**src/rtl/lcd1602_pkg.sv**
```systemverilog
// Shared constants, FSM state type and address helpers for the LCD1602 bus responder.
package lcd1602_pkg;

  localparam logic [6:0]  ROW1_BASE = 7'h00;
  localparam logic [6:0]  ROW2_BASE = 7'h40;
  localparam int unsigned ROW_LEN   = 40;
  localparam int unsigned DDRAM_LEN = 2 * ROW_LEN;
  localparam logic [7:0]  SPACE     = 8'h20;
  localparam logic [6:0]  LINE1_END = 7'h0F;
  localparam logic [6:0]  LINE2_END = 7'h4F;

  localparam logic [7:0] CMD_DDRAM_MASK = 8'h80, CMD_DDRAM_MATCH = 8'h80;
  localparam logic [7:0] CMD_CGRAM_MASK = 8'hC0, CMD_CGRAM_MATCH = 8'h40;
  localparam logic [7:0] CMD_FUNC_MASK  = 8'hE0, CMD_FUNC_MATCH  = 8'h20;
  localparam logic [7:0] CMD_SHIFT_MASK = 8'hF0, CMD_SHIFT_MATCH = 8'h10;
  localparam logic [7:0] CMD_DISP_MASK  = 8'hF8, CMD_DISP_MATCH  = 8'h08;
  localparam logic [7:0] CMD_ENTRY_MASK = 8'hFC, CMD_ENTRY_MATCH = 8'h04;
  localparam logic [7:0] CMD_HOME_MASK  = 8'hFE, CMD_HOME_MATCH  = 8'h02;
  localparam logic [7:0] CMD_CLEAR_MASK = 8'hFF, CMD_CLEAR_MATCH = 8'h01;

  typedef enum logic [1:0] {
    ST_WAIT_FUNC,
    ST_IDLE,
    ST_BUSY
  } lcd_state_t;

  function automatic logic is_cmd(input logic [7:0] d, input logic [7:0] mask,
                                  input logic [7:0] match);
    return (d & mask) == match;
  endfunction

  function automatic logic ac_valid(input logic [6:0] ac);
    return (ac < ROW1_BASE + 7'(ROW_LEN)) ||
           (ac >= ROW2_BASE && ac < ROW2_BASE + 7'(ROW_LEN));
  endfunction

  function automatic logic [6:0] ac_to_index(input logic [6:0] ac);
    return (ac < ROW2_BASE) ? ac : 7'(ac - ROW2_BASE + 7'(ROW_LEN));
  endfunction

  function automatic logic [6:0] rd_to_index(input logic [4:0] r);
    return r[4] ? 7'({3'b000, r[3:0]}) + 7'(ROW_LEN) : {3'b000, r[3:0]};
  endfunction

  // Each row is a 40-byte ring; stepping off either end lands on the other row.
  function automatic logic [6:0] ac_step(input logic [6:0] ac, input logic inc);
    if (inc) begin
      if (ac == ROW1_BASE + 7'(ROW_LEN - 1)) return ROW2_BASE;
      if (ac == ROW2_BASE + 7'(ROW_LEN - 1)) return ROW1_BASE;
      return ac + 7'd1;
    end
    if (ac == ROW1_BASE) return ROW2_BASE + 7'(ROW_LEN - 1);
    if (ac == ROW2_BASE) return ROW1_BASE + 7'(ROW_LEN - 1);
    return ac - 7'd1;
  endfunction

endpackage

```
**src/rtl/lcd1602_responder_sync.sv**
```systemverilog
// Synchronizes the LCD pins, detects EN falling edges and flags EN pulses that were too short.
module lcd_bus_sync #(
  parameter int unsigned SYNC_STAGES = 2,
  parameter int unsigned MIN_EN_HIGH = 12
) (
  input  logic       clk,
  input  logic       rst_n,
  input  logic       lcd_en,
  input  logic       lcd_rs,
  input  logic       lcd_rw,
  input  logic [7:0] lcd_data,
  output logic       strobe,
  output logic       rs,
  output logic       rw,
  output logic [7:0] data,
  output logic       short
);

  localparam int unsigned CW       = $clog2(MIN_EN_HIGH + 1);
  localparam logic [10:0] SYNC_RST = 11'h400;

  logic [10:0]   sync_q [SYNC_STAGES];
  logic          en_s;
  logic          en_prev;
  logic          armed;
  logic [CW-1:0] high_cnt;

  // Chain resets with EN high and edges are ignored until EN is seen low,
  // so a pulse already in flight at reset release never becomes a transfer.
  always_ff @(posedge clk or negedge rst_n) begin
    if (!rst_n) begin
      for (int unsigned i = 0; i < SYNC_STAGES; i++) sync_q[i] <= SYNC_RST;
      en_prev  <= 1'b1;
      armed    <= 1'b0;
      high_cnt <= '0;
    end else begin
      sync_q[0] <= {lcd_en, lcd_rs, lcd_rw, lcd_data};
      for (int unsigned i = 1; i < SYNC_STAGES; i++) sync_q[i] <= sync_q[i-1];
      en_prev <= en_s;
      if (!en_s) armed <= 1'b1;
      if (!en_s) high_cnt <= '0;
      else if (high_cnt != CW'(MIN_EN_HIGH)) high_cnt <= high_cnt + 1'b1;
    end
  end

  assign en_s   = sync_q[SYNC_STAGES-1][10];
  assign rs     = sync_q[SYNC_STAGES-1][9];
  assign rw     = sync_q[SYNC_STAGES-1][8];
  assign data   = sync_q[SYNC_STAGES-1][7:0];
  assign strobe = en_prev & ~en_s & armed;
  assign short  = high_cnt < CW'(MIN_EN_HIGH);

endmodule

```
**src/rtl/lcd1602_responder.sv**
```systemverilog
// LCD1602 write-bus responder: FSM with busy emulation, instruction decode, DDRAM and visible-cell read port.
module lcd1602_responder
  import lcd1602_pkg::*;
#(
  parameter int unsigned SYNC_STAGES  = 2,
  parameter int unsigned MIN_EN_HIGH  = 12,
  parameter int unsigned CLR_BUSY_CYC = 60000,
  parameter int unsigned CMD_BUSY_CYC = 2000
) (
  input  logic       CLK,
  input  logic       RST_n,
  input  logic       LCD_EN,
  input  logic       LCD_RS,
  input  logic       LCD_RW,
  input  logic [7:0] LCD_Data,
  input  logic [4:0] Rd_Addr,
  output logic [7:0] Rd_Char,
  output logic       Disp_On,
  output logic       Func_Ok,
  output logic [6:0] AC,
  output logic       Busy,
  output logic       Wr_Strobe,
  output logic [1:0] Line_Done,
  output logic       Err
);

  localparam int unsigned BW = $clog2((CLR_BUSY_CYC > CMD_BUSY_CYC) ? CLR_BUSY_CYC : CMD_BUSY_CYC);

  logic       bus_strobe, bus_rs, bus_rw, bus_short;
  logic [7:0] bus_data;

  lcd_bus_sync #(
    .SYNC_STAGES(SYNC_STAGES),
    .MIN_EN_HIGH(MIN_EN_HIGH)
  ) u_sync (
    .clk     (CLK),
    .rst_n   (RST_n),
    .lcd_en  (LCD_EN),
    .lcd_rs  (LCD_RS),
    .lcd_rw  (LCD_RW),
    .lcd_data(LCD_Data),
    .strobe  (bus_strobe),
    .rs      (bus_rs),
    .rw      (bus_rw),
    .data    (bus_data),
    .short   (bus_short)
  );

  lcd_state_t    state_q, state_d;
  logic [BW-1:0] busy_q, busy_d;
  logic [6:0]    ac_d;
  logic          id_q, id_d, disp_d, func_d, err_d;
  logic          accept, long_busy, ram_we, ram_clear;
  logic [1:0]    line_done_d;
  logic [7:0]    ddram [DDRAM_LEN];

  always_comb begin
    state_d     = state_q;
    busy_d      = busy_q;
    ac_d        = AC;
    id_d        = id_q;
    disp_d      = Disp_On;
    func_d      = Func_Ok;
    err_d       = Err;
    accept      = 1'b0;
    long_busy   = 1'b0;
    ram_we      = 1'b0;
    ram_clear   = 1'b0;
    line_done_d = '0;

    if (state_q == ST_BUSY) begin
      if (busy_q == '0) state_d = ST_IDLE;
      else              busy_d  = busy_q - 1'b1;
    end

    if (bus_strobe) begin
      if (bus_rw || bus_short) err_d = 1'b1;
      else begin
        case (state_q)
          ST_WAIT_FUNC: begin
            if (!bus_rs && is_cmd(bus_data, CMD_FUNC_MASK, CMD_FUNC_MATCH)) accept = 1'b1;
            else err_d = 1'b1;
          end
          ST_BUSY: err_d = 1'b1;
          default: accept = 1'b1;
        endcase
      end
    end

    if (accept) begin
      if (bus_rs) begin
        ram_we      = 1'b1;
        line_done_d = {AC == LINE2_END, AC == LINE1_END};
        ac_d        = ac_step(AC, id_q);
      end else if (is_cmd(bus_data, CMD_DDRAM_MASK, CMD_DDRAM_MATCH)) begin
        if (ac_valid(bus_data[6:0])) ac_d = bus_data[6:0];
        else begin
          ac_d  = '0;
          err_d = 1'b1;
        end
      end else if (is_cmd(bus_data, CMD_CGRAM_MASK, CMD_CGRAM_MATCH)) begin
        ac_d = AC;
      end else if (is_cmd(bus_data, CMD_FUNC_MASK, CMD_FUNC_MATCH)) begin
        func_d = bus_data[4] & bus_data[3];
      end else if (is_cmd(bus_data, CMD_SHIFT_MASK, CMD_SHIFT_MATCH)) begin
        if (!bus_data[3]) ac_d = ac_step(AC, bus_data[2]);
      end else if (is_cmd(bus_data, CMD_DISP_MASK, CMD_DISP_MATCH)) begin
        disp_d = bus_data[2];
      end else if (is_cmd(bus_data, CMD_ENTRY_MASK, CMD_ENTRY_MATCH)) begin
        id_d = bus_data[1];
      end else if (is_cmd(bus_data, CMD_HOME_MASK, CMD_HOME_MATCH)) begin
        ac_d      = '0;
        long_busy = 1'b1;
      end else if (is_cmd(bus_data, CMD_CLEAR_MASK, CMD_CLEAR_MATCH)) begin
        ram_clear = 1'b1;
        ac_d      = '0;
        id_d      = 1'b1;
        long_busy = 1'b1;
      end
      state_d = (state_q == ST_WAIT_FUNC) ? ST_IDLE : ST_BUSY;
      busy_d  = long_busy ? BW'(CLR_BUSY_CYC - 1) : BW'(CMD_BUSY_CYC - 1);
    end
  end

  always_ff @(posedge CLK or negedge RST_n) begin
    if (!RST_n) begin
      state_q   <= ST_WAIT_FUNC;
      busy_q    <= '0;
      AC        <= '0;
      id_q      <= 1'b1;
      Disp_On   <= 1'b0;
      Func_Ok   <= 1'b0;
      Err       <= 1'b0;
      Wr_Strobe <= 1'b0;
      Line_Done <= '0;
    end else begin
      state_q   <= state_d;
      busy_q    <= busy_d;
      AC        <= ac_d;
      id_q      <= id_d;
      Disp_On   <= disp_d;
      Func_Ok   <= func_d;
      Err       <= err_d;
      Wr_Strobe <= accept;
      Line_Done <= line_done_d;
    end
  end

  assign Busy = (state_q == ST_BUSY);

  always_ff @(posedge CLK or negedge RST_n) begin
    if (!RST_n) begin
      for (int unsigned i = 0; i < DDRAM_LEN; i++) ddram[i] <= SPACE;
      Rd_Char <= SPACE;
    end else begin
      if (ram_clear) begin
        for (int unsigned i = 0; i < DDRAM_LEN; i++) ddram[i] <= SPACE;
      end else if (ram_we) begin
        ddram[ac_to_index(AC)] <= bus_data;
      end
      Rd_Char <= ddram[rd_to_index(Rd_Addr)];
    end
  end

endmodule
```
**config.mk**
```make
export PLATFORM = ihp-sg13g2
export DESIGN_NAME = lcd1602_responder
export DESIGN_NICKNAME = d
export VERILOG_FILES = /design/src/rtl/lcd1602_pkg.sv /design/src/rtl/lcd1602_responder_sync.sv /design/src/rtl/lcd1602_responder.sv
export SDC_FILE = /design/constraint.sdc
export NUM_CORES = 1
export LEC_CHECK = 0
export ABC_AREA = 1
export BUFFER_PORTS_ARGS = -buffer_cell sg13g2_buf_2
export CORE_AREA = 18 18 331 334
export CTS_CLUSTER_DIAMETER = 100
export DETAILED_ROUTE_END_ITERATION = 16
export DIE_AREA = 0 0 349 352
export HOLD_SLACK_MARGIN = 0.02
export SLEW_MARGIN = 20
export SYNTH_ARGS = -nofsm -noshare
export SYNTH_HDL_FRONTEND = slang
export SYNTH_SLANG_ARGS = --single-unit
export TNS_END_PERCENT = 100
```
**constraint.sdc**
```tcl
create_clock -name CLK -period 1.7 [get_ports CLK]
set_clock_uncertainty 0.1 [all_clocks]
set_input_delay 0.17 -clock CLK [delete_from_list [all_inputs] [get_ports CLK]]
set_output_delay 0.17 -clock CLK [all_outputs]
set_load 0.005 [all_outputs]
```
==> After elaboration in Yosys (flattened, before gate mapping) <==
Cells that the tools add are included.
{ "totals": {"wordCells": 314, "out_inout_bits": 22, "regBits": 708} }
{ "op_classes": {"n_mux": 150, "reduce_logical": 20, "n_eq_ne": 22, "addsub": 7, "bitwise_logic": 12, "order_cmp": 8} }
{ "op_table": {"columns": ["cell", "n"], "rows": [
  ["two-way mux 640 bit", 2],
  ["bitwise mux 640 bit", 1],
  ["two-way mux 7 bit", 31],
  ["two-way mux 1 bit", 97],
  ["two-way mux 16 bit", 4],
  ["binary-select mux 8 bit (select 7 bit)", 1],
  ["demux 8 bit (select 7 bit)", 1],
  ["two-way mux 8 bit", 3],
  ["== test 7 bit (second input constant)", 3],
  ["greater-or-equal comparator 8 bit (second input constant)", 2],
  ["logical NOT 16 bit", 1],
  ["NOT 7 -> 8 bit", 2],
  ["subtractor 16 x 1 -> 16 bit (second input constant)", 1],
  ["< comparator 7 bit (second input constant)", 2],
  ["AND reduction 7 bit", 2],
  ["two-way mux 2 bit", 6],
  ["!= test 4 x 2 -> 1 bit (second input constant)", 3],
  ["AND reduction 9 bit", 1],
  ["== test 8 x 1 -> 1 bit (second input constant)", 1],
  ["< comparator 8 x 1 -> 1 bit (second input constant)", 1],
  ["two-way mux 4 bit", 2],
  ["nonzero test 2 bit", 4],
  ["adder 4 x 6 -> 7 bit (second input constant)", 1],
  ["adder 7 x 1 -> 7 bit (second input constant)", 1],
  ["30 further kinds", 46]
]} }

==> Logic depth before layout (Yosys ltp) <==
Gate-level depths: netlist (run 1).
{ "logic_depth": {"word_depth": 34, "ltp_mapped": 16} }

==> By module <==
Synthesis (run 1) repeated with hierarchy kept, for this count alone.
{ "hier_totals": {"cells_unflattened": 1840, "hier_area_um2": 28651.8} }
{ "modules_own_cells": {"columns": ["mod", "instances", "area_each_um2", "cells_per_inst", "seq_area_each_um2"], "rows": [
  ["lcd1602_responder", 1, 27060.5, 1784, 14500.7],
  ["lcd_bus_sync", 1, 1591.2, 56, 1371.7]
]} }

==> Worst setup path before layout (run 1) <==
OpenSTA, ideal clock, no wires.
{ "synth_path": {"path_type": "flip-flop to flip-flop", "from": "register busy_q[0]", "to": "register busy_q[6]", "setup_slack_ps": 179, "required_time_ps": 1481, "period_less_slack_ps": 1521, "arrival_time_ps": 1302, "path_stages_with_launch": 14, "cell_sequence": "dfrbpq_1 -> nor2_2 -> nand3_1 -> buf_4 -> nor3_2 -> nand3_1 -> buf_4 -> nor3_2 -> nand3_1 -> buf_4 -> nand2_2 -> nand2_2 -> nand2_1 -> nand2_2"} }
{ "synth_between": {"elab_chain_cells": 4} }
{ "synth_lines": {"columns": ["element", "line_no", "rtl"], "rows": [
  ["from (decl)", "lcd1602_responder.sv:50", "logic [BW-1:0] busy_q, busy_d;"],
  ["from (signal assigned)", "lcd1602_responder.sv:138", "busy_q <= busy_d;"],
  ["subtractor 16 x 1 -> 16 bit", "lcd1602_responder.sv:73", "else busy_d = busy_q - 1'b1;"],
  ["two-way mux 16 bit", "lcd1602_responder.sv:72", "if (busy_q == '0) state_d = ST_IDLE;"],
  ["two-way mux 16 bit", "lcd1602_responder.sv:71", "if (state_q == ST_BUSY) begin"],
  ["two-way mux 16 bit", "lcd1602_responder.sv:90", "if (accept) begin"]
]} }
Several ways; a longest one is shown, not always the timed one. The select of a mux whose other input is x is not followed.
A chain may end at the register's enable or synchronous reset.

==> Final worst setup path (run 1) <==
{ "layout_path": {"from": "register u_sync.sync_q (netlist bit u_sync.data[7])", "to": "register ddram[252] (netlist bit)"} }
{ "layout_between": {"elab_chain_cells": 12} }
{ "layout_lines": {"columns": ["element", "line_no", "rtl"], "rows": [
  ["from (decl)", "lcd1602_responder_sync.sv:22", "logic [10:0] sync_q [SYNC_STAGES];"],
  ["== test 8 x 1 -> 1 bit", "lcd1602_pkg.sv:29", "return (d & mask) == match;"],
  ["two-way mux 1 bit", "lcd1602_responder.sv:114", "end else if (is_cmd(bus_data, CMD_CLEAR_MASK, CMD_CLEAR_MATCH)) begin"],
  ["two-way mux 1 bit", "lcd1602_responder.sv:111", "end else if (is_cmd(bus_data, CMD_HOME_MASK, CMD_HOME_MATCH)) begin"],
  ["two-way mux 1 bit", "lcd1602_responder.sv:109", "end else if (is_cmd(bus_data, CMD_ENTRY_MASK, CMD_ENTRY_MATCH)) begin"],
  ["two-way mux 1 bit", "lcd1602_responder.sv:107", "end else if (is_cmd(bus_data, CMD_DISP_MASK, CMD_DISP_MATCH)) begin"],
  ["two-way mux 1 bit", "lcd1602_responder.sv:105", "end else if (is_cmd(bus_data, CMD_SHIFT_MASK, CMD_SHIFT_MATCH)) begin"],
  ["two-way mux 1 bit", "lcd1602_responder.sv:103", "end else if (is_cmd(bus_data, CMD_FUNC_MASK, CMD_FUNC_MATCH)) begin"],
  ["two-way mux 1 bit", "lcd1602_responder.sv:101", "end else if (is_cmd(bus_data, CMD_CGRAM_MASK, CMD_CGRAM_MATCH)) begin"],
  ["two-way mux 1 bit", "lcd1602_responder.sv:95", "end else if (is_cmd(bus_data, CMD_DDRAM_MASK, CMD_DDRAM_MATCH)) begin"],
  ["two-way mux 1 bit", "lcd1602_responder.sv:91", "if (bus_rs) begin"],
  ["two-way mux 1 bit", "lcd1602_responder.sv:90", null],
  ["two-way mux 640 bit or nonzero test 2 bit (tied branches)", null, null],
  ["to (signal, indexed assignment)", "lcd1602_responder.sv:159", "ddram[ac_to_index(AC)] <= bus_data;"],
  ["to (decl)", "lcd1602_responder.sv:55", "logic [7:0] ddram [DDRAM_LEN];"]
]} }
Several ways; a longest one is shown, not always the timed one.

==> results of run 1 <==
state kept, by name, indices dropped and copies added, names as in the netlist:
name and cells:
AC 7, Func_Ok 1, Line_Done 2, Rd_Char 8, busy_q 16, Disp_On 1, u_sync.armed 1, id_q 1
u_sync.en_prev 1, u_sync.en_s 1, u_sync.rw 1, state_q 2, Err 1, u_sync.rs 1, u_sync.data 8, u_sync.high_cnt 4
u_sync.sync_q 11, ddram 256, Wr_Strobe 1
kinds of logic after synthesis:
kind of cell / count (synthesis)
AO/OA/AOI/OAI: 538
flip-flops: 324
multiplexers: 23
XOR/XNOR: 4
buffers and inverters: 300
AND/OR/NAND/NOR: 697
final timing paths:
| check | end | slack (ps) |
|---|---|---|
| max in group asynchronous | ddram[295] | 740 |
| hold reg to reg | u_sync.data[0] | 90 |
| hold / removal | u_sync.data[0] | 90 |
| setup reg to reg | ddram[252] | 80 |
| setup / recovery | ddram[252] | 80 |
| min in group asynchronous | ddram[637] | 150 |
repair_timing:
item,in CTS,in global routing
pin swaps,0,16
resized for setup,3,54
cloned,0,0
setup buffers,0,18
endpoints found under the setup margin,82,270
endpoints found under the hold margin,11,0
hold buffers,11,0
cell usage in the layout, fill, tap and decap left out, types with 3 or more instances in the layout:
cell type and count:
nor2_2 11, nand3_1 122, buf_1 217, a21oi_1 105
o21ai_1 387, nand2b_1 30, buf_16 58, inv_2 15
dfrbpq_1 317, buf_2 83, dfrbpq_2 7, nor3_1 14
xnor2_1 3, nor2b_1 6, a22oi_1 38, nor2_1 91
or4_1 6, buf_8 41, nor3_2 3, nand2_2 40
and2_1 19, inv_1 154, a21o_1 6, mux2_1 23
nand2_1 336, buf_4 10, and2_2 12, dlygate4sd3_1 11
area by class of cell:
type | count | area (sq um) | share of cell area, %
timing repair buffer | 363 | 3670 | 10.7
clock inverter | 1 | 10.9 | 0.0317
multi-input combinational | 1262 | 11200 | 32.6
inverter | 170 | 958 | 2.79
sequential | 324 | 15900 | 46.3
clock buffer | 57 | 2590 | 7.54
metal layers:
layer   track usage [%]  share of wire (%)  vias to the layer above  wire length [um]
Metal1                -                  -                     7084                 -
Metal2             16.9                 49                     6739             33600
Metal3             12.1                 47                      465             31900
Metal4            0.101                4.1                        7              2830
Metal5                0              0.037                        -                25
critical path: cells and delay by family (launching register included):
family	cells	cell delay [ps]
AO/OA/AOI/OAI	1	150
buffers and inverters	5	360
flip-flops	1	190
AND/OR/NAND/NOR	8	680
power groups by stage:
stage          Combinational [mW]  Clock, mW  Sequential (mW)
5_1_grt                     0.801       7.54             10.4
2_1_floorplan               0.278          0             10.5
3_5_place_dp                0.711          0             10.4
4_1_cts                     0.730       7.26             10.4
3_3_place_gp                0.703          0             10.4
6_report                    0.739       7.25             10.4
through the flow:
stage	hold slack [ps]	power [mW]	TNS (ps)	area [sq um]
3_5_place_dp	84.2	11.2	-239	31200
4_1_cts	90.6	18.4	0	34000
2_1_floorplan	83.6	10.7	0	29100
6_report	90.1	18.4	0	34300
3_3_place_gp	86.6	11.2	-42.6	31200
5_1_grt	94.0	18.7	-133	34300
==> impl_metrics.toml, run 1 <==
[final_layout]
nets = 2189
final_cell_count_no_fill = 2177
syn2layout_area_growth_pct = 17.8
drive_above_1_share_pct = 13.0
utilization_pct = 35.0
n_antenna_cell = 0
fillers = 6216

[clocking]
clk_latency_ps = 270
clk_pin_slew_ps = 20
clock_path_buffers = 3
cts_root_buf = "buf_16"
cts_tree = "built"
cts.htree.levels = 3
clock-sinks = 324
cts_made_buffers = 50

[placed_design]
place_ws_ps = -21.9
place_inst = 2090
io_buffers = 39
gp_congestion = 0.497
dp_hpwl_mm = 51.7

[drt]
dr.pass1.iters = 5
viasPerCell = 6.57
wl_mm = 68.4
drc = 0
drt_iter0_markers = 1004
wl_per_cell_um = 31.4
vias = 14300
antenna_left = 0

[worst_setup_path]
cp.arrival_ps = 1650
worst-setup-path-type = "reg2reg"
r2r-start = "u_sync.data[7]"
critPathSlowestCell = "dfrbpq_2"
cpMostUsedCell = "nand2_2"
cp-start-kind = "flop"
r2r_cells = 14
slowest_delay_ps = 190
worstPathRequired_ps = 1730
crit_path_end_kind = "flop"
startpoint = "u_sync.data[7]"
cp_cell_sequence = "inv_4, nand4_1, nand2_1, nand2_2, inv_2, nand2_2, buf_2, nor2_2, nand2_2, nand2b_2, buf_8, buf_16, nand2_2, o21ai_1"
crit_path_max_fanout = 8

[logic_synthesis]
yosys.area.top_type = "dfrbpq_1"
synth_ff_type = "dfrbpq_1"
synthSimpleGateAreaFrac_pct = 19.4
avgSynthCellArea_sq_um = 15.4
synthTopCellsByCount = "387 x o21ai_1, 346 x nand2_1, 324 x dfrbpq_1, 160 x inv_1, 122 x nand3_1"
yosysMostFrequentCell = "o21ai_1"
synth_compound_area_share_pct = 17.1
ys_seq_area_share_pct = 54.5
synth_xor_xnor_area_share_pct = 0.199
muxShareOfSynthArea_pct = 1.43
syn_nets = 1904
netlist_area_sq_um = 29100
synthTopCellsByArea = "dfrbpq_1 55%, o21ai_1 12%, nand2_1 8.6%"
ys_seq_elements = 324
synth_top_cell_area_share_pct = 54.5
yosysUniqueCellTypes = 31
netlist_instances = 1886
synth_comb_area_leader = "simple AND/OR/NAND/NOR gates"
synth_warnings = 1

[min_path]
hold_class = "reg2reg"
hold_path_depth = 0
hold_path_startpoint = "u_sync.sync_q[11]"

[pwr]
power_frac_clock_pct = 39.5
swShare_pct = 15.6
p_seq_share_pct = 56.5
cellPowerDensity_nw_per_um2 = 535
p_comb_share_pct = 4.0
total_leakage_power_nw = 4190
p_int_mw = 15.5
ir_worst_vdd_uv = 16200
p_switching_mw = 2.87

[sta]
timing_worst_slew_pin_value_ps = 430
worst_slack_ps = 81.3
slew_violations = 0
drv_fanout = 0
finalHoldViolations = 0
grt_setup_unrepaired = "true"
period_minus_slack_ps = 1620
period_share_pct = 95.2
max_slew_margin_pct = 82.8
setup-violations-final = 0
fmax_mhz = 618

[die]
dieArea_sq_um = 123000
die_h_um = 352
num_rows = 83
die_w_um = 349
taps = 0
core_sq_um = 98000
start_util_pct = 29.7
io_pins = 40

[global_route]
grtUsageTotal_pct = 7.16
grt_overflow = 0
grt_pass1_vias = 14100
grt_antenna_before_repair = 0
grt_max_degree = 9
grt_pass1_wl_mm = 103

[status]
status = "complete, no violations"

[job]
drv_cap = 0
Note: power is estimated with default switching activity, not from simulation.
==> run 2, diff against run 1 <==
Settings changed: ABC_AREA 1 to 0, CORE_AREA 18 18 331 334 to 18 18 327 330, DIE_AREA 0 0 349 352 to 0 0 345 348.
==> run 2 against run 1 <==
  * Core utilization shrank 0.43 points
  * Sequential power is essentially flat
  * Register-to-register slack lost 30 ps
  * Synthesized area shrank 2.6%
  * Sequential share of layout area grew 1.7 points
  * Global-route usage shrank 0.58 points
  * Worst setup slack lost 32 ps
  * Combinational power shrank 23%
==> impl_metrics.toml, run 2 <==
[logic_synthesis]
netlist_instances = 1485
muxShareOfSynthArea_pct = 11.7
synth_xor_xnor_area_share_pct = 0.512
synth_warnings = 1
yosysMostFrequentCell = "dfrbpq_1"
netlist_area_sq_um = 28300
synth_top_cell_area_share_pct = 56.0
synth_compound_area_share_pct = 11.4
yosys.area.top_type = "dfrbpq_1"
synth_comb_area_leader = "simple AND/OR/NAND/NOR gates"
synthTopCellsByCount = "324 x dfrbpq_1, 272 x nand2_1, 262 x o21ai_1, 109 x nor2_1, 78 x buf_1"
synthSimpleGateAreaFrac_pct = 15.9
ys_seq_elements = 324
syn_nets = 1503
avgSynthCellArea_sq_um = 19.1
synth_ff_type = "dfrbpq_1"
ys_seq_area_share_pct = 56.0
yosysUniqueCellTypes = 34
synthTopCellsByArea = "dfrbpq_1 56%, mux4_1 10%, o21ai_1 8.4%"

[placed_design]
placed_area_sq_um = 29900
gp_congestion = 0.477
place_ws_ps = -98.9
io_buffers = 39
dp_hpwl_mm = 46.1

[worst_setup_path]
worst-setup-path-type = "reg2reg"
r2r_cells = 8
cp-start-kind = "flop"
crit_path_end_kind = "flop"
reg2reg_slack_ps = 50
slowest_delay_ps = 220
worstPathRequired_ps = 1740
cp_cell_sequence = "nor4_2, nand4_1, a221oi_1, buf_2, nor2b_2, buf_8, nand2_2, o21ai_1"
cp.arrival_ps = 1690
r2r-start = "u_sync.data[7]"
rr_endpoint = "ddram[226]"
path_buf_inv = 2
cp_top_family = "simple AND/OR/NAND/NOR gates"
crit_path_max_fanout = 7
critPathSlowestCell = "a221oi_1"

[drt]
vias = 12300
antenna_left = 0
drt_iter0_markers = 832
viasPerCell = 7.07
dr.pass1.iters = 4
wl_per_cell_um = 35.1
wl_mm = 61.3
drc = 0

[pwr]
p_switching_mw = 2.64
total_leakage_power_nw = 4120
swShare_pct = 14.5
power_frac_clock_pct = 39.8
p_comb_share_pct = 3.1
cellPowerDensity_nw_per_um2 = 549
p_seq_share_pct = 57.0
p_int_mw = 15.5
ir_worst_vdd_uv = 6310

[sta]
timing_worst_slew_pin_value_ps = 323
finalHoldViolations = 0
period_minus_slack_ps = 1650
slew_violations = 0
worst_slack_ps = 49.1
max_slew_margin_pct = 87.1
grt_setup_unrepaired = "true"
setup-violations-final = 0
period_share_pct = 97.1
fmax_mhz = 606
drv_fanout = 0

[die]
dieArea_sq_um = 120000
die_h_um = 348
taps = 0
num_rows = 82
die_w_um = 345
io_pins = 40
start_util_pct = 29.6
core_sq_um = 95700

[min_path]
hold_path_end = "u_sync.data[0]"
hold_class = "reg2reg"
hold_path_depth = 0
hold_path_startpoint = "u_sync.sync_q[11]"

[global_route]
grt_overflow = 0
grt_max_degree = 9
grtUsagemetal4_pct = 0.114
use_metal3_pct = 10.7
grt_pass1_vias = 12700
grt_pass1_wl_mm = 93.2
gr-max-usage-layer = "Metal2"
grt_antenna_before_repair = 0
grtUsagemetal2_pct = 15.9
grtUsageTotal_pct = 6.58

[final_layout]
final_common_cell = "dfrbpq_1"
mostFrequentLayoutCells = "321 x dfrbpq_1, 266 x nand2_1, 262 x o21ai_1, 190 x buf_1, 94 x nor2_1"
n_antenna_cell = 0
final_design_area_no_fill_sq_um = 33100
nets = 1755
drive_above_1_share_pct = 14.6
top_register = "ddram"
reg_top3 = "ddram x256, busy_q x16, u_sync.sync_q x11"
largest_reg_flops = 256
syn2layout_area_growth_pct = 16.6

[clocking]
clock_path_buffers = 3
cts.htree.levels = 3
cts_tree = "built"
cts_made_buffers = 50
clk_pin_slew_ps = 20
cts_root_buf = "buf_16"
clk_latency_ps = 280
clock-sinks = 324

[status]
status = "complete, no violations"

[job]
drv_cap = 0
[run 2: changes by cell type after synthesis, moves of 28 or more]
cell     before  now
a21oi_1     105   64
a22oi_1      38   10
inv_1       160   33
mux4_1        0   76
nand2_1     346  272
nand3_1     122   17
o21ai_1     387  262
[run 2: worst register-to-register path, delay by kind of cell (launching register included)]
| family | cells | stage delay (ps) |
|---|---|---|
| AO/OA/AOI/OAI | 2 | 360 |
| buffers and inverters | 2 | 290 |
| flip-flops | 1 | 200 |
| AND/OR/NAND/NOR | 4 | 570 |
[run 2: kinds of logic (layout without fill, tap and decap cells)]
family / Yosys count / in the layout
buffers and inverters: 156 / 416
AOI/OAI and AO/OA: 348 / 348
muxes: 99 / 99
xor gates and xnor gates: 10 / 10
and+or+nand+nor: 548 / 548
DFF: 324 / 324
[run 2: per-stage QoR]
step	hold slack [ps]	setup TNS (ps)	utilization, %	power (mW)	std cells
3_3_place_gp	85.3	-5270	31.3	11.0	1661
5_1_grt	81.3	-672	34.6	18.5	1745
4_1_cts	72.1	0	34.3	18.2	1738
6_report	90.2	0	34.6	18.1	1745
2_1_floorplan	83.6	0	-	10.7	1485
3_5_place_dp	84.2	-3780	31.3	11.0	1663
[run 2: power by group through the flow]
stage | Sequential, mW | Combinational [mW] | Clock, mW
5_1_grt | 10.3 | 0.600 | 7.53
4_1_cts | 10.3 | 0.565 | 7.26
2_1_floorplan | 10.4 | 0.316 | 0
6_report | 10.4 | 0.566 | 7.23
3_5_place_dp | 10.4 | 0.547 | 0
3_3_place_gp | 10.4 | 0.541 | 0
[run 2: how the worst max path moves through the flow]
stage	from	endpoint	slack, ps	cells after the start
final	u_sync.data[7]	ddram[226]	50	8
after global routing	u_sync.data[7]	ddram[292]	-50	7
after CTS	u_sync.data[7]	ddram[198]	0.3	8
after detailed placement	u_sync.data[7]	ddram[310]	-100	7
after global placement	u_sync.data[7]	ddram[266]	-110	7
after floorplan	Rd_Addr[0]	Rd_Char[6]	200	6
[run 2: layout make-up]
type | count | area [sq um]
Clock buffer | 57 | 2590
Clock inverter | 3 | 18.1
Fill cell | 5960 | 62600
Inverter | 33 | 183
Multi-Input combinational cell | 1005 | 11400
Sequential cell | 324 | 15900
Timing Repair Buffer | 323 | 3010
[run 2: per-layer routing]
metal,wire length [um],part of all wire (%),vias up
Metal5,0,0,-
Metal4,1950,3.2,0
Metal3,27100,44,279
Metal2,32300,53,6032
Metal1,-,-,6025
[run 2: repair_timing]
item                                    CTS  global route
hold buffers                             11             0
setup buffers                             4             7
pin swaps                                 2            31
hold endpoints to repair                 11             0
endpoints found under the setup margin   97           226
gates resized for setup                   5            57
==> run 3, diff against run 2 <==
Settings changed: REMOVE_ABC_BUFFERS from default to 1.
==> run 3 against run 2 <==
  * Sequential cell count unchanged
  * Combinational power up 2%
  * Via count decreased by 0.76%
  * Clock power grew 0.6%
  * Register-to-register slack better by 30 ps
  * Worst setup slack better by 31 ps
  * Cell area grew 0.50%
  * Die area stayed put
  * Total power rose by 0.27%
  * Sequential power about the same
  * Critical path type unchanged
  * Highest routed layer is now Metal5
==> impl_metrics.toml, run 3 (same netlist as run 2, synthesis figures left out) <==
[sta]
slew_violations = 0
finalHoldViolations = 0
fmax_mhz = 617
period_minus_slack_ps = 1620
drv_fanout = 0
max_slew_margin_pct = 82.3
worst_slack_ps = 80.4
setup-violations-final = 0
timing_worst_slew_pin_value_ps = 444
period_share_pct = 95.3

[drt]
dr.pass1.iters = 5
antenna_left = 0
drt_iter0_markers = 740
vias = 12200
wl_per_cell_um = 34.8
drc = 0
viasPerCell = 6.95
wl_mm = 61.3

[worst_setup_path]
startpoint = "u_sync.data[6]"
cp_cell_sequence = "nor4_2, nand4_1, a221oi_1, buf_4, nor2b_2, buf_8, nand2_2, o21ai_1"
r2r-start = "u_sync.data[6]"
critPathSlowestCell = "dfrbpq_1"
worstPathRequired_ps = 1730
worst-setup-path-type = "reg2reg"
cp-start-kind = "flop"
rr_endpoint = "ddram[195]"
cp.arrival_ps = 1650
reg2reg_slack_ps = 80
crit_path_end_kind = "flop"
slowest_delay_ps = 220
r2r_cells = 8
crit_path_max_fanout = 8

[final_layout]
reg_top3 = "ddram x256, busy_q x16, u_sync.sync_q x11"
top_register = "ddram"
final_common_cell = "dfrbpq_1"
largest_reg_flops = 256
n_antenna_cell = 0
syn2layout_area_growth_pct = 17.2
fillers = 5919
multiInputGateArea_sq_um = 11300
final_design_area_no_fill_sq_um = 33200
drive_above_1_share_pct = 13.2
final-seq-area_sq_um = 15900
final_cell_count_no_fill = 1762
mostFrequentLayoutCells = "321 x dfrbpq_1, 270 x nand2_1, 262 x o21ai_1, 216 x buf_1, 104 x nor2_1"
nets = 1773

[pwr]
p_seq_share_pct = 56.9
p_switching_mw = 2.64
p_int_mw = 15.5
p_comb_share_pct = 3.2
ir_worst_vdd_uv = 9680
total_leakage_power_nw = 4120
swShare_pct = 14.5
power_frac_clock_pct = 39.9
cellPowerDensity_nw_per_um2 = 548

[min_path]
hold_class = "in2async"

[die]
num_rows = 82
io_pins = 40
die_h_um = 348
dieArea_sq_um = 120000
taps = 0
die_w_um = 345
start_util_pct = 29.6
core_sq_um = 95700

[global_route]
grt_pass1_wl_mm = 91.8
grt_max_degree = 9
grt_pass1_vias = 12500
grt_antenna_before_repair = 0
grtUsageTotal_pct = 6.49
grt_overflow = 0

[clocking]
cts_tree = "built"
clock-sinks = 324
cts_made_buffers = 50
cts.htree.levels = 3
clk_latency_ps = 280
clk_pin_slew_ps = 20
cts_root_buf = "buf_16"
clock_path_buffers = 3

[job]
drv_cap = 0

[placed_design]
place_ws_ps = -32.2
placed_area_sq_um = 30000
io_buffers = 39
gp_congestion = 0.525
place_inst = 1670
dp_hpwl_mm = 46.5

[status]
status = "complete, no violations"
==> run 3: cell count changes in the layout (fill, tap and decap cells not counted), moves of 2 or more <==
cell,before,now
nor2_2,16,6
nor2_1,94,104
buf_1,190,216
nand2_2,21,17
nand2_1,266,270
inv_2,3,1
buf_8,17,19
buf_16,57,59
buf_2,87,76
==> run 3: worst max-delay path: cells and delay by family, from the launching register on <==
family	cells	cell delay (ps)
buffers and inverters	2	270
DFF	1	220
AOI/OAI and AO/OA	2	330
and+or+nand+nor	4	570
==> run 3: stage by stage <==
step	hold slack (ps)	total power, mW	setup TNS (ps)	util, %
2_1_floorplan	83.6	10.6	-453970	-
3_3_place_gp	85.6	11.0	-8.28	31.4
3_5_place_dp	85.3	11.0	-473	31.4
4_1_cts	58.3	18.2	0	34.3
5_1_grt	60.5	18.5	-67.3	34.7
6_report	73.3	18.2	0	34.7
==> run 3: what timing repair did <==
action	in CTS	in global routing
gates cloned	0	0
setup endpoints to repair	14	249
hold buffers	11	0
setup buffers	0	22
resized for setup	4	35
pin swaps	1	11
endpoints found under the hold margin	11	0
==> run 3: worst max-delay path by stage <==
stage                 endpoint  slack (ps)  cells after the start
global route        ddram[621]         -20                     10
finish              ddram[195]          80                      8
global placement    ddram[206]          -8                      7
detailed placement  ddram[305]         -30                      7
floorplan           ddram[193]       -1870                      6
CTS                 ddram[246]          20                      8
==> run 3: power groups by stage <==
stage               clock, mW  sequential, mW  combinational [mW]
finish                   7.27            10.3               0.577
global route             7.55            10.3               0.606
CTS                      7.29            10.3               0.576
detailed placement          0            10.4               0.559
global placement            0            10.4               0.552
floorplan                   0            10.4               0.203
==> run 3: metal layers <==
metal | vias up | wire, um | global-route usage (%)
Metal1 | 6056 | - | -
Metal2 | 5862 | 31300 | 15.4
Metal3 | 318 | 27700 | 10.7
Metal4 | 6 | 2390 | 0.305
Metal5 | - | 11 | 0
==> run 3: layout make-up <==
class	count	share of cell area (%)
inverters	33	0.546
repair buffers	341	9.67
multi-input cells	1005	34.1
flip-flops and latches	324	47.8
clock inverters	1	0.0164
clock buffers	58	7.85
